## src/rtl/mul_accumulator.sv

```systemverilog
// Sums COUNT unsigned 8-bit products into an ACC_W-bit result with a sticky overflow flag.
// Define MUL_ACCUMULATOR_SAT_EN to saturate at 2^ACC_W-1 instead of wrapping.
module mul_accumulator #(
  parameter int COUNT = 16,
  parameter int ACC_W = 10
) (
  input  logic             clk,
  input  logic             rst,
  input  logic [7:0]       prod,
  input  logic             in_valid,
  output logic             in_ready,
  input  logic             clr,
  output logic [ACC_W-1:0] acc_out,
  output logic             ovf,
  output logic             out_valid,
  input  logic             out_ready,
  output logic             o_dbg_state
);

  localparam int CNT_W = $clog2(COUNT);
  localparam logic [CNT_W-1:0] LAST_CNT = CNT_W'(COUNT - 1);

  typedef enum logic {
    ACCUM = 1'b0,
    HOLD  = 1'b1
  } state_t;

  state_t           r_state;
  state_t           w_next_state;
  logic [ACC_W-1:0] r_acc;
  logic [CNT_W-1:0] r_cnt;
  logic             r_ovf;

  logic             w_in_ready;
  logic             w_out_valid;
  logic             w_accept;
  logic             w_last;
  logic [ACC_W:0]   w_sum;
  logic             w_carry;
  logic [ACC_W-1:0] w_acc_next;

  // Handshakes: a transfer happens on a rising edge where valid and ready are both high;
  // valid never waits on ready, and the producer holds its data until the transfer edge.
  assign w_accept = in_valid && w_in_ready;
  assign w_last   = (r_cnt == LAST_CNT);
  assign w_sum    = {1'b0, r_acc} + {{(ACC_W - 7){1'b0}}, prod};
  assign w_carry  = w_sum[ACC_W];

`ifdef MUL_ACCUMULATOR_SAT_EN
  assign w_acc_next = w_carry ? {ACC_W{1'b1}} : w_sum[ACC_W-1:0];
`else
  assign w_acc_next = w_sum[ACC_W-1:0];
`endif

  always_comb begin
    w_next_state = r_state;
    w_in_ready   = 1'b0;
    w_out_valid  = 1'b0;
    case (r_state)
      ACCUM: begin
        w_in_ready = !clr;
        if (w_accept && w_last) w_next_state = HOLD;
      end
      HOLD: begin
        w_out_valid = 1'b1;
        if (out_ready) w_next_state = ACCUM;
      end
      default: w_next_state = ACCUM;
    endcase
  end

  always_ff @(posedge clk) begin
    if (rst) begin
      r_state <= ACCUM;
      r_acc   <= '0;
      r_cnt   <= '0;
      r_ovf   <= 1'b0;
    end else begin
      r_state <= w_next_state;
      case (r_state)
        ACCUM: begin
          if (clr) begin
            r_acc <= '0;
            r_cnt <= '0;
            r_ovf <= 1'b0;
          end else if (w_accept) begin
            r_acc <= w_acc_next;
            r_cnt <= w_last ? '0 : r_cnt + CNT_W'(1);
            r_ovf <= r_ovf | w_carry;
          end
        end
        HOLD: begin
          // clr is deliberately ignored here so a finished result is never dropped.
          if (out_ready) begin
            r_acc <= '0;
            r_cnt <= '0;
            r_ovf <= 1'b0;
          end
        end
        default: ;
      endcase
    end
  end

  assign in_ready    = w_in_ready;
  assign out_valid   = w_out_valid;
  assign acc_out     = r_acc;
  assign ovf         = r_ovf;
  assign o_dbg_state = r_state;

endmodule

```

## config.mk

```make
export PLATFORM = asap7
export DESIGN_NAME = mul_accumulator
export DESIGN_NICKNAME = d
export VERILOG_FILES = /design/src/rtl/mul_accumulator.sv
export SDC_FILE = /design/constraint.sdc
export NUM_CORES = 1
export LEC_CHECK = 0
export ABC_AREA = 1
export BUFFER_PORTS_ARGS = -buffer_cell BUFx4_ASAP7_75t_R
export CELL_PAD_IN_SITES_DETAIL_PLACEMENT = 2
export CELL_PAD_IN_SITES_GLOBAL_PLACEMENT = 2
export CORE_UTILIZATION = 38
export CORNER = TC
export DETAILED_ROUTE_END_ITERATION = 6
export PLACE_DENSITY_LB_ADDON = 0.1
export SYNTH_ARGS = -nofsm -noshare
export SYNTH_HDL_FRONTEND = slang
export SYNTH_SLANG_ARGS = --single-unit
```

## constraint.sdc

```tcl
# times in ps, capacitances in fF
create_clock -name clk -period 520 [get_ports clk]
set_clock_uncertainty 20 [all_clocks]
set_input_delay 26 -clock clk [delete_from_list [all_inputs] [get_ports clk]]
set_output_delay 26 -clock clk [all_outputs]
set_load 0.5 [all_outputs]
```

# Yosys cells after proc, flatten, opt, wreduce, memory -nomap -nowiden
# Index checks and enable logic that the tools add are counted.
dict set report totals {
  reg_bits 16
  in_bits 13
  out_inout_bits 14
  elab_cells 33
}
dict set report op_classes {
  addsub 2
  eq_ne 3
  muxes 18
  bitwise 2
  n_reduce_logical 4
}
# operator n
set op_table {}
lappend op_table {{2-to-1 mux 10 bit} 3}
lappend op_table {{case mux 10 bit (2 select lines)} 1}
lappend op_table {{2-to-1 mux 4 bit} 4}
lappend op_table {{adder 10 x 8 -> 11 bit} 1}
lappend op_table {{case mux 4 bit (2 select lines)} 1}
lappend op_table {{2-to-1 mux 1 bit} 7}
lappend op_table {{adder 4 x 1 -> 4 bit, second input constant} 1}
lappend op_table {{== test 4 bit, second input constant} 1}
lappend op_table {{case mux 1 bit (2 select lines)} 2}
lappend op_table {{!= test 3 bit, second input constant} 1}
lappend op_table {{logical AND 1 bit} 2}
lappend op_table {{!= test 2 bit, second input constant} 1}
lappend op_table {{AND reduction 2 bit} 1}
lappend op_table {{logical NOT 1 bit} 1}
lappend op_table {{NOT 1 bit} 1}
lappend op_table {{bitwise OR 1 bit} 1}

# Logic depth before layout (Yosys ltp)
# Gate-level depths: netlist of run 1.
dict set report depth {
  depth_word 6
  ltp_mapped 8
  ltp_nobuf 8
}

# Least setup slack after synthesis of run 1
# OpenSTA, ideal clock, no wires.
dict set report synth_path {
  path_kind {reg2reg}
  from {register r_acc[3] (netlist: acc_out[3])}
  to {register r_acc[9] (netlist: acc_out[9])}
  setup_ps 20.3
  arrival_ps 215.2
  required_ps 479.7
  setup_slack_ps 264.5
  stages_incl_launch_ff 8
  path_cell_list {DFFHQNx1 -> XOR2x1 -> NOR2x1 -> AOI21x1 -> OAI21x1 -> NAND3x1 -> OAI21x1 -> NOR2x2}
}
dict set report synth_between {
  elab_chain_len 4
}
# item line
set synth_rtl {}
lappend synth_rtl {{start, declared} 30} ;# logic [ACC_W-1:0] r_acc;
lappend synth_rtl {{start signal, assigned} 87} ;# r_acc <= w_acc_next;
lappend synth_rtl {{adder 10 x 8 -> 11 bit} 46} ;# assign w_sum = {1'b0, r_acc} + {{(ACC_W - 7){1'b0}}, prod};
lappend synth_rtl {{2-to-1 mux 10 bit} 86} ;# end else if (w_accept) begin
lappend synth_rtl {{2-to-1 mux 10 bit} 82} ;# if (clr) begin
lappend synth_rtl {{case mux 10 bit (2 select lines)} 80} ;# case (r_state)
# Every way passes these cells. The select of a mux whose other input is x is not followed.
# A chain may end at the register's enable or synchronous reset.

# Final worst setup path of run 1
# Ends and elaborated chain as after synthesis.

==> results of run 1 <==
-- state kept, by name, indices dropped and copies added, names as in the netlist --
register and cells:
ovf 1, o_dbg_state 1, r_cnt 4, acc_out 10
-- repair_timing --
| action | CTS | global route |
|---|---|---|
| hold buffers | 2 | 0 |
| hold endpoints to repair | 6 | 0 |
| endpoints found under the setup margin | 0 | 0 |
-- power by group --
| group | internal [mW] | total [mW] | switching [mW] |
|---|---|---|---|
| clock network | 0.00947 | 0.0225 | 0.0130 |
| registers | 0.0376 | 0.0391 | 0.00157 |
| logic | 0.0120 | 0.0265 | 0.0145 |
| total | 0.0590 | 0.0881 | 0.0291 |
-- worst max-delay path, delay by kind of cell (launching register included) --
| family | cells | cell delay [ps] |
|---|---|---|
| simple gates | 3 | 53 |
| flops | 1 | 80 |
| compound gates | 3 | 63 |
| xor+xnor | 1 | 39 |
-- logic make-up after synthesis --
group,Yosys count,synth area share (%)
xor gates and xnor gates,12,10.2
buffers and inverters,26,8.14
and+or+nand+nor,56,28.1
AOI/OAI and AO/OA,51,29.2
DFF,16,24.3
-- final cells by class --
type / count / area, µm² / area share (%)
Clock buffer: 4 / 0.335 / 1.42
Inverter: 23 / 1.33 / 5.62
Multi-Input combinational cell: 119 / 12.9 / 54.9
Sequential cell: 16 / 4.67 / 19.8
Tap cell: 52 / 1.52 / 6.43
Timing Repair Buffer: 28 / 2.80 / 11.9
-- worst paths after layout --
kind | depth (start not counted) | end | startpoint
worst max-delay path | 7 | acc_out[9] | acc_out[3]
worst min-delay path | 4 | r_cnt[0] | rst
worst max register to register | 7 | acc_out[9] | acc_out[3]
worst min register to register | 1 | r_cnt[3] | r_cnt[3]
-- synthesized netlist by cell type (all sizes together) --
cell | number | area [µm²]
BUF | 3 | 0.233
NAND2 | 21 | 2.01
OR2 | 2 | 0.175
DFFHQN | 16 | 4.67
NOR2 | 20 | 1.87
XNOR2 | 6 | 0.962
OR3 | 3 | 0.262
OA21 | 5 | 0.510
NAND3 | 2 | 0.321
AOI21 | 21 | 2.45
OAI21 | 13 | 1.52
OA211 | 1 | 0.117
XOR2 | 6 | 0.991
AND2 | 6 | 0.583
AO32 | 1 | 0.117
INV | 23 | 1.33
AND3 | 2 | 0.175
AO21 | 10 | 0.889
-- stage by stage --
stage / util, % / instance area, µm² / std cells
floorplan: - / 19.2 / 161
global placement: 46.5 / 23.1 / 236
detailed placement: 46.5 / 23.1 / 236
CTS: 47.5 / 23.6 / 242
global route: 47.5 / 23.6 / 242
finish: 47.5 / 23.6 / 242
-- per-layer routing --
layer,vias to the layer above,track usage (%),share of wire (%)
M7,-,0,0
M6,0,0,0
M5,0,1.24,2.2
M4,20,2.16,4.7
M3,32,14.6,53
M2,762,13.7,40
M1,572,-,-
==> metrics.cfg, run 1 <==
[worst_setup_path]
crit_top_cell = OAI21x1
crit_path_max_fanout = 4
critical_path.startpoint_type = flip-flop
r2r_slack_ps = 250
cp.arrival_ps = 284
crit_chain = XOR2x1 -> NOR2x1 -> AOI21x1 -> OAI21x1 -> NAND3x1 -> OAI21x1 -> NOR2x2
cp_slowest_cell = DFFHQNx1
max_stage_delay_ps = 80
cp.required_ps = 534
end_kind = flip-flop
crit_type = flip-flop to flip-flop

[logic_synthesis]
ys_seq_elements = 16
synthCells = 161
ys_warn_count = 1
synth_cell_type_count = 28
synth_seq_area_share_pct = 24.3
syn_avg_cell_area_um2 = 0.119
synth_fp_nets = 174
netlist_area_um2 = 19.2

[final_layout]
final_cell_mix = 26 x BUFx4, 21 x AOI21x1, 18 x NOR2x1, 18 x NAND2x1, 16 x DFFHQNx1
final_common_cell = BUFx4
drive_gt1_share_pct = 38.9
area_growth_pct = 23.0
n_antenna_cell = 0
nets = 204
fillers = 343

[grt]
globalRouteOverflowTotal = 0
grt.total_usage_pct = 6.62
grt_pass1_vias = 1492
grt_pass1_wl_um = 683
grt_max_degree = 15

[run_status]
status = complete, no violations

[power_and_ir_drop]
p_leak_nw = 21.5
p_per_area_nw_per_um2 = 3740
irDropWorstVdd_mv = 0.751
p_total_uw = 88.1

[clock_tree]
clock_tree.root_cell = BUFx2
clockBufferDepth = 2
htree_levels = 1
cts_sinks = 16
cts_tree = built
clock_latency_ps = 46
cts_made_buffers = 3
post_cts_resize_count = 0
clk_pin_slew_ps = 32
postCtsSetupRepairBufs = 0

[timing]
tightest_slew_ps = 72.7
fin_hold_ws_ps = 3.36
setup_tns_ps = 0
drv_slew = 0
rsz0062_at_grt = false
setup_viol = 0
worst_slack_ps = 250
finalHoldViolations = 0
maxSlewHeadroom_pct = 77.3
finalCritPeriodShare_pct = 51.9
post-route-min-period_ps = 270
max_freq_mhz = 3710

[drt]
first_pass_iters = 3
drt_iter0_markers = 8
drtAntennaViolNets = 0
viasPerCell = 5.73
wl_m3_um = 214
drcViolationCount = 0
dr_total_vias = 1386
wl_m4_um = 19
wl_m2_um = 161
wl_per_cell_um = 1.67
drt-total-wl_um = 405

[floorplanning]
start_util_pct = 38.6
core_um2 = 49.7
num_io_pins = 27
die_x_um = 9.10
num_rows = 26
die_height_um = 9.10
die_area_um2 = 82.9

[run]
drv_cap = 0

[placed_design]
place_congestion = 0.524
pre_cts_slack_ps = 251
hpwl_um = 340
io_buffers = 26

[min_path]
hold_path.class = input pin to flip-flop

Power figures use the tool's default switching activity.
==> inputs of run 2 (changes only) <==
Settings changed: ABC_AREA 1 to 0, CORE_UTILIZATION 38 to 35.
Clock period 520 ps to 250 ps, I/O delays scaled along.
==> metrics.cfg, run 2 <==
[run_status]
status = finished with violations
violations = negative setup slack

[clock_tree]
htree_levels = 1
clock_latency_ps = 46
clock_tree.root_cell = BUFx2
clk_pin_slew_ps = 33
clockBufferDepth = 2
cts_sinks = 16
cts_made_buffers = 3
cts_tree = built

[final_layout]
area_growth_pct = 44.3
final_cell_mix = 29 x BUFx3, 26 x BUFx4, 16 x DFFHQNx1
regArea_um2 = 4.67
fin_util_pct = 52.0
final_common_cell = BUFx3
fillers = 369
drive_gt1_share_pct = 59.3
nets = 228
multiInputGateArea_um2 = 12.2
largest_reg_flops = 10
n_antenna_cell = 0

[power_and_ir_drop]
p_leak_nw = 27.4
p_per_area_nw_per_um2 = 7290
irDropWorstVdd_mv = 1.67
pwr-share-clk_pct = 24.8
switching_share_pct = 30.4
power_frac_seq_pct = 42.5
switchingPower_uw = 57.8
combPwrFrac_pct = 32.7
internal_power_uw = 132
p_total_uw = 190

[placed_design]
hpwl_um = 383
io_buffers = 26
pre_cts_slack_ps = -43.3
place_congestion = 0.541

[logic_synthesis]
synth_most_common_cell = DFFHQNx1
synth-xor-area-share_pct = 7.36
synth_adder_area_share_pct = 1.54
synth_comb_area_leader = compound AO/OA/AOI/OAI gates
ys_seq_elements = 16
synth_area_leaders = DFFHQNx1 26%, NAND2x1 6.3%, OA21x2 5.1%, AND3x1 4.9%, AND2x2 3.9%
synthArstFlopShare_pct = 0
synthCells = 148
synth_fp_nets = 161
synth.top_cell.area_share_pct = 25.9
syn_avg_cell_area_um2 = 0.122
synth_compound_area_share_pct = 29.6
ys_warn_count = 1
yosysTopAreaCell = DFFHQNx1
synth-simple-area-share_pct = 28.1
synth_cell_type_count = 40
netlist_area_um2 = 18.0
synth_commonest_cells = 16 x DFFHQNx1, 15 x INVx1, 13 x NAND2x1
synth_seq_area_share_pct = 25.9
synth_flop_cell = DFFHQNx1

[worst_setup_path]
crit_path_max_fanout = 4
cp.arrival_ps = 311
critical_path.startpoint_type = flip-flop
end_kind = flip-flop
crit_chain = AND2x2 -> OA21x2 -> AND4x1 -> AO32x1 -> AND3x2 -> XNOR2x1 -> AND2x4
cp_slowest_cell = DFFHQNx1
crit_type = flip-flop to flip-flop
cp.required_ps = 269
max_stage_delay_ps = 72

[drt]
dr_total_vias = 1578
first_pass_iters = 3
drt_iter0_markers = 21
drcViolationCount = 0
wl_per_cell_um = 1.91
wl_m2_um = 195
drt-total-wl_um = 509
wl_m4_um = 22
viasPerCell = 5.93
drtAntennaViolNets = 0
wl_m3_um = 274

[grt]
globalRouteOverflowTotal = 0
grt_pass1_vias = 1647
grt.total_usage_pct = 7.40
grt_pass1_wl_um = 794
grt_max_degree = 10

[timing]
setup_tns_ps = -235
maxSlewHeadroom_pct = 83.0
setup_viol = 9
max_freq_mhz = 3430
rsz0062_at_grt = true
finalHoldViolations = 0
drv_slew = 0
worst_slack_ps = -41.4
finalCritPeriodShare_pct = 117
post-route-min-period_ps = 291
tightest_slew_ps = 54.4

[min_path]
hold_path.class = input pin to flip-flop

[floorplanning]
die_x_um = 9.18
num_rows = 26
core_um2 = 50.0
die_height_um = 9.18
num_io_pins = 27
start_util_pct = 36.0
die_area_um2 = 84.2

[run]
drv_cap = 0

-- run 2: cell types whose count changed after synthesis, sizes merged, moves of 3 or more --
cell	delta
AND2	+3
OA211	+4
AO21	-5
XOR2	-4
AO22	+5
NOR2	-17
OR2	+3
OR3	+5
OA21	+4
NAND2	-6
OAI21	-10
OA31	+3
AOI21	-16
AND3	+9
-- run 2: cell type report --
cell class,instances,share of cell area (%)
clock buffers,4,1.29
inverters,24,4.65
multi-input cells,106,46.7
flip-flops and latches,16,17.9
well taps,52,5.83
repair buffers,64,23.6
-- run 2: cells by family after synthesis --
family,count (synthesis)
AND/OR/NAND/NOR,54
AO/OA/AOI/OAI,42
buffers and inverters,26
flip-flops,16
XOR/XNOR,8
adder cells (fa/ha/maj),2
-- run 2: final timing paths --
| kind | end | start | cells past startpoint | slack [ps] |
|---|---|---|---|---|
| setup / recovery | acc_out[9] | acc_out[5] | 7 | -41 |
| hold / removal | acc_out[0] | prod[0] | 4 | 6 |
| setup reg to reg | acc_out[9] | acc_out[5] | 7 | -41 |
| hold reg to reg | r_cnt[2] | r_cnt[2] | 2 | 49 |
-- run 2: critical path, delay by kind of cell (launching register included) --
kind             cells  cell delay (ps)
AO/OA/AOI/OAI        2               55
XOR/XNOR             1               24
flip-flops           1               72
AND/OR/NAND/NOR      4              113
-- run 2: power groups by stage --
stage                     sequential, mW  combinational [mW]  clock, mW
after floorplan                   0.0846              0.0319          0
after global placement            0.0839              0.0550          0
after detailed placement          0.0840              0.0561          0
after CTS                         0.0807              0.0600     0.0479
after global routing              0.0808              0.0646     0.0511
final                             0.0807              0.0621     0.0470
-- run 2: repair_timing --
item / CTS / global route
pin swaps: 7 / 13
endpoints found under the hold margin: 10 / 0
hold buffers: 5 / 0
resized for setup: 2 / 3
endpoints found under the setup margin: 9 / 12
setup buffers: 7 / 4
-- run 2: per-layer routing --
metal	GRT usage, %	vias to the layer above	part of all wire [%]
M4	2.01	18	4.3
M5	2.10	0	3.1
M3	16.5	54	54
M1	-	636	-
M2	14.8	870	38
M7	0	-	0
M6	0	0	0
-- run 2: through the flow --
| step | cell area, µm² | hold slack, ps | instances |
|---|---|---|---|
| finish | 26.0 | 5.83 | 266 |
| global route | 26.0 | 4.84 | 266 |
| CTS | 25.7 | 7.43 | 263 |
| floorplan | 18.1 | -12.8 | 148 |
| detailed placement | 24.3 | 18.0 | 247 |
| global placement | 24.3 | 17.3 | 247 |
==> inputs of run 3 (changes only) <==
Settings changed: ABC_AREA 0 to 1, SLEW_MARGIN set to 10.
==> metrics.cfg, run 3 (synthesis gave the netlist of run 1 again) <==
[clock_tree]
cts_sinks = 16
cts_made_buffers = 3
cts_tree = built
htree_levels = 1
clk_pin_slew_ps = 31
clock_latency_ps = 45
clock_tree.root_cell = BUFx2
clockBufferDepth = 2

[final_layout]
stdcell_area_um2 = 25.5
n_antenna_cell = 0
final_cell_mix = 26 x BUFx4, 21 x AOI21x1, 19 x BUFx3
area_growth_pct = 33.1
largest_reg_flops = 10
final_common_cell = BUFx4
stdcell_count = 266
nets = 226
drive_gt1_share_pct = 46.2

[worst_setup_path]
crit_path_max_fanout = 4
cp.required_ps = 264
cp.arrival_ps = 271
crit_type = flip-flop to flip-flop
rr_worst_depth = 7
end_kind = flip-flop
critical_path.startpoint_type = flip-flop

[grt]
grt_pass1_wl_um = 714
grt_max_degree = 10
grt.total_usage_pct = 6.44
grt_pass1_vias = 1603
globalRouteOverflowTotal = 0

[timing]
tightest_slew_ps = 54.3
max_freq_mhz = 3900
rsz0062_at_grt = true
finalCritPeriodShare_pct = 103
worst_slack_ps = -6.54
finalHoldViolations = 0
drv_slew = 0
maxSlewHeadroom_pct = 83.0
setup_viol = 3
post-route-min-period_ps = 257

[drt]
drtAntennaViolNets = 0
viasPerCell = 5.46
wl_m4_um = 19
drcViolationCount = 0
wl_m2_um = 163
wl_m3_um = 228
top_layer = M5
dr_total_vias = 1452
wl_per_cell_um = 1.61
first_pass_iters = 2
drt-total-wl_um = 428
drt_iter0_markers = 18

[power_and_ir_drop]
irDropWorstVdd_mv = 1.73
p_per_area_nw_per_um2 = 7300
p_leak_nw = 24.7

[floorplanning]
num_rows = 27
start_util_pct = 35.8
num_io_pins = 27
die_x_um = 9.40
core_um2 = 53.5
die_height_um = 9.40
die_area_um2 = 88.4

[placed_design]
io_buffers = 26
dp_cells = 255
place_congestion = 0.506
dpl-instance-area_um2 = 24.7
hpwl_um = 366

[run_status]
status = finished with violations
violations = negative setup slack

[min_path]
whs_path_depth = 5
hold_path.class = input pin to flip-flop

[run]
drv_cap = 0

==> run 3: changes by cell type in the layout (fill, tap and decap cells not counted), moves of 5 or more <==
cell     before  now
AND3x1       10    2
AO21x1        4    9
AOI21x1       5   21
BUFx3        29   19
NAND2x1      12   18
NOR2x1        3   18
OAI21x1       3   13
OR3x1         8    3
==> run 3: path summary, 6_finish.rpt <==
| kind | start | endpoint | slack [ps] |
|---|---|---|---|
| setup reg to reg | acc_out[3] | acc_out[9] | -7 |
| hold reg to reg | ovf | ovf | 34 |
| hold / removal | clr | ovf | 7 |
| setup / recovery | acc_out[3] | acc_out[9] | -7 |
==> run 3: stage by stage <==
step / setup TNS, ps / hold slack (ps) / setup WS (ps) / power, mW / utilization (%)
6_report: -10.1 / 6.96 / -6.54 / 0.186 / 47.7
5_1_grt: -47.0 / 4.99 / -14.1 / 0.193 / 47.7
4_1_cts: -9.66 / 5.23 / -6.47 / 0.188 / 47.3
3_5_place_dp: -14.9 / 18.1 / -8.61 / 0.146 / 46.1
3_3_place_gp: -5.24 / 17.8 / -4.35 / 0.145 / 46.1
2_1_floorplan: 0 / 11.6 / 0.0115 / 0.125 / -
==> run 3: worst max-delay path, stage by stage (launching register included) <==
cell,delay [ps]
DFFHQNx2,79
XOR2x1,38
NOR2x1,17
AOI21x1,20
OAI21x1,23
NAND3x1,17
AND2x4,23
NOR2x2,9
==> run 3: area by class of cell <==
cell class / instances / area, µm²
Clock buffer: 4 / 0.292
Fill cell: 386 / 28.0
Inverter: 23 / 1.33
Multi-Input combinational cell: 119 / 12.9
Sequential cell: 16 / 4.69
Tap cell: 54 / 1.57
Timing Repair Buffer: 50 / 4.68
==> run 3: report_power, final <==
part | switching [mW] | internal (mW)
clock network | 0.0253 | 0.0163
logic | 0.0321 | 0.0310
registers | 0.00322 | 0.0783
==> run 3: per-layer routing <==
metal,vias to the layer above,GRT usage [%]
M5,0,2.09
M7,-,0
M6,0,0
M4,24,1.77
M1,616,-
M2,762,13.3
M3,50,13.9
==> run 3: repair_timing <==
item                                    4_1_cts  5_1_grt
setup buffers                                 0        2
hold buffers                                  5        0
endpoints found under the setup margin        3        8
pin swaps                                     1        6
gates resized for setup                       0        1
endpoints found under the hold margin         9        0
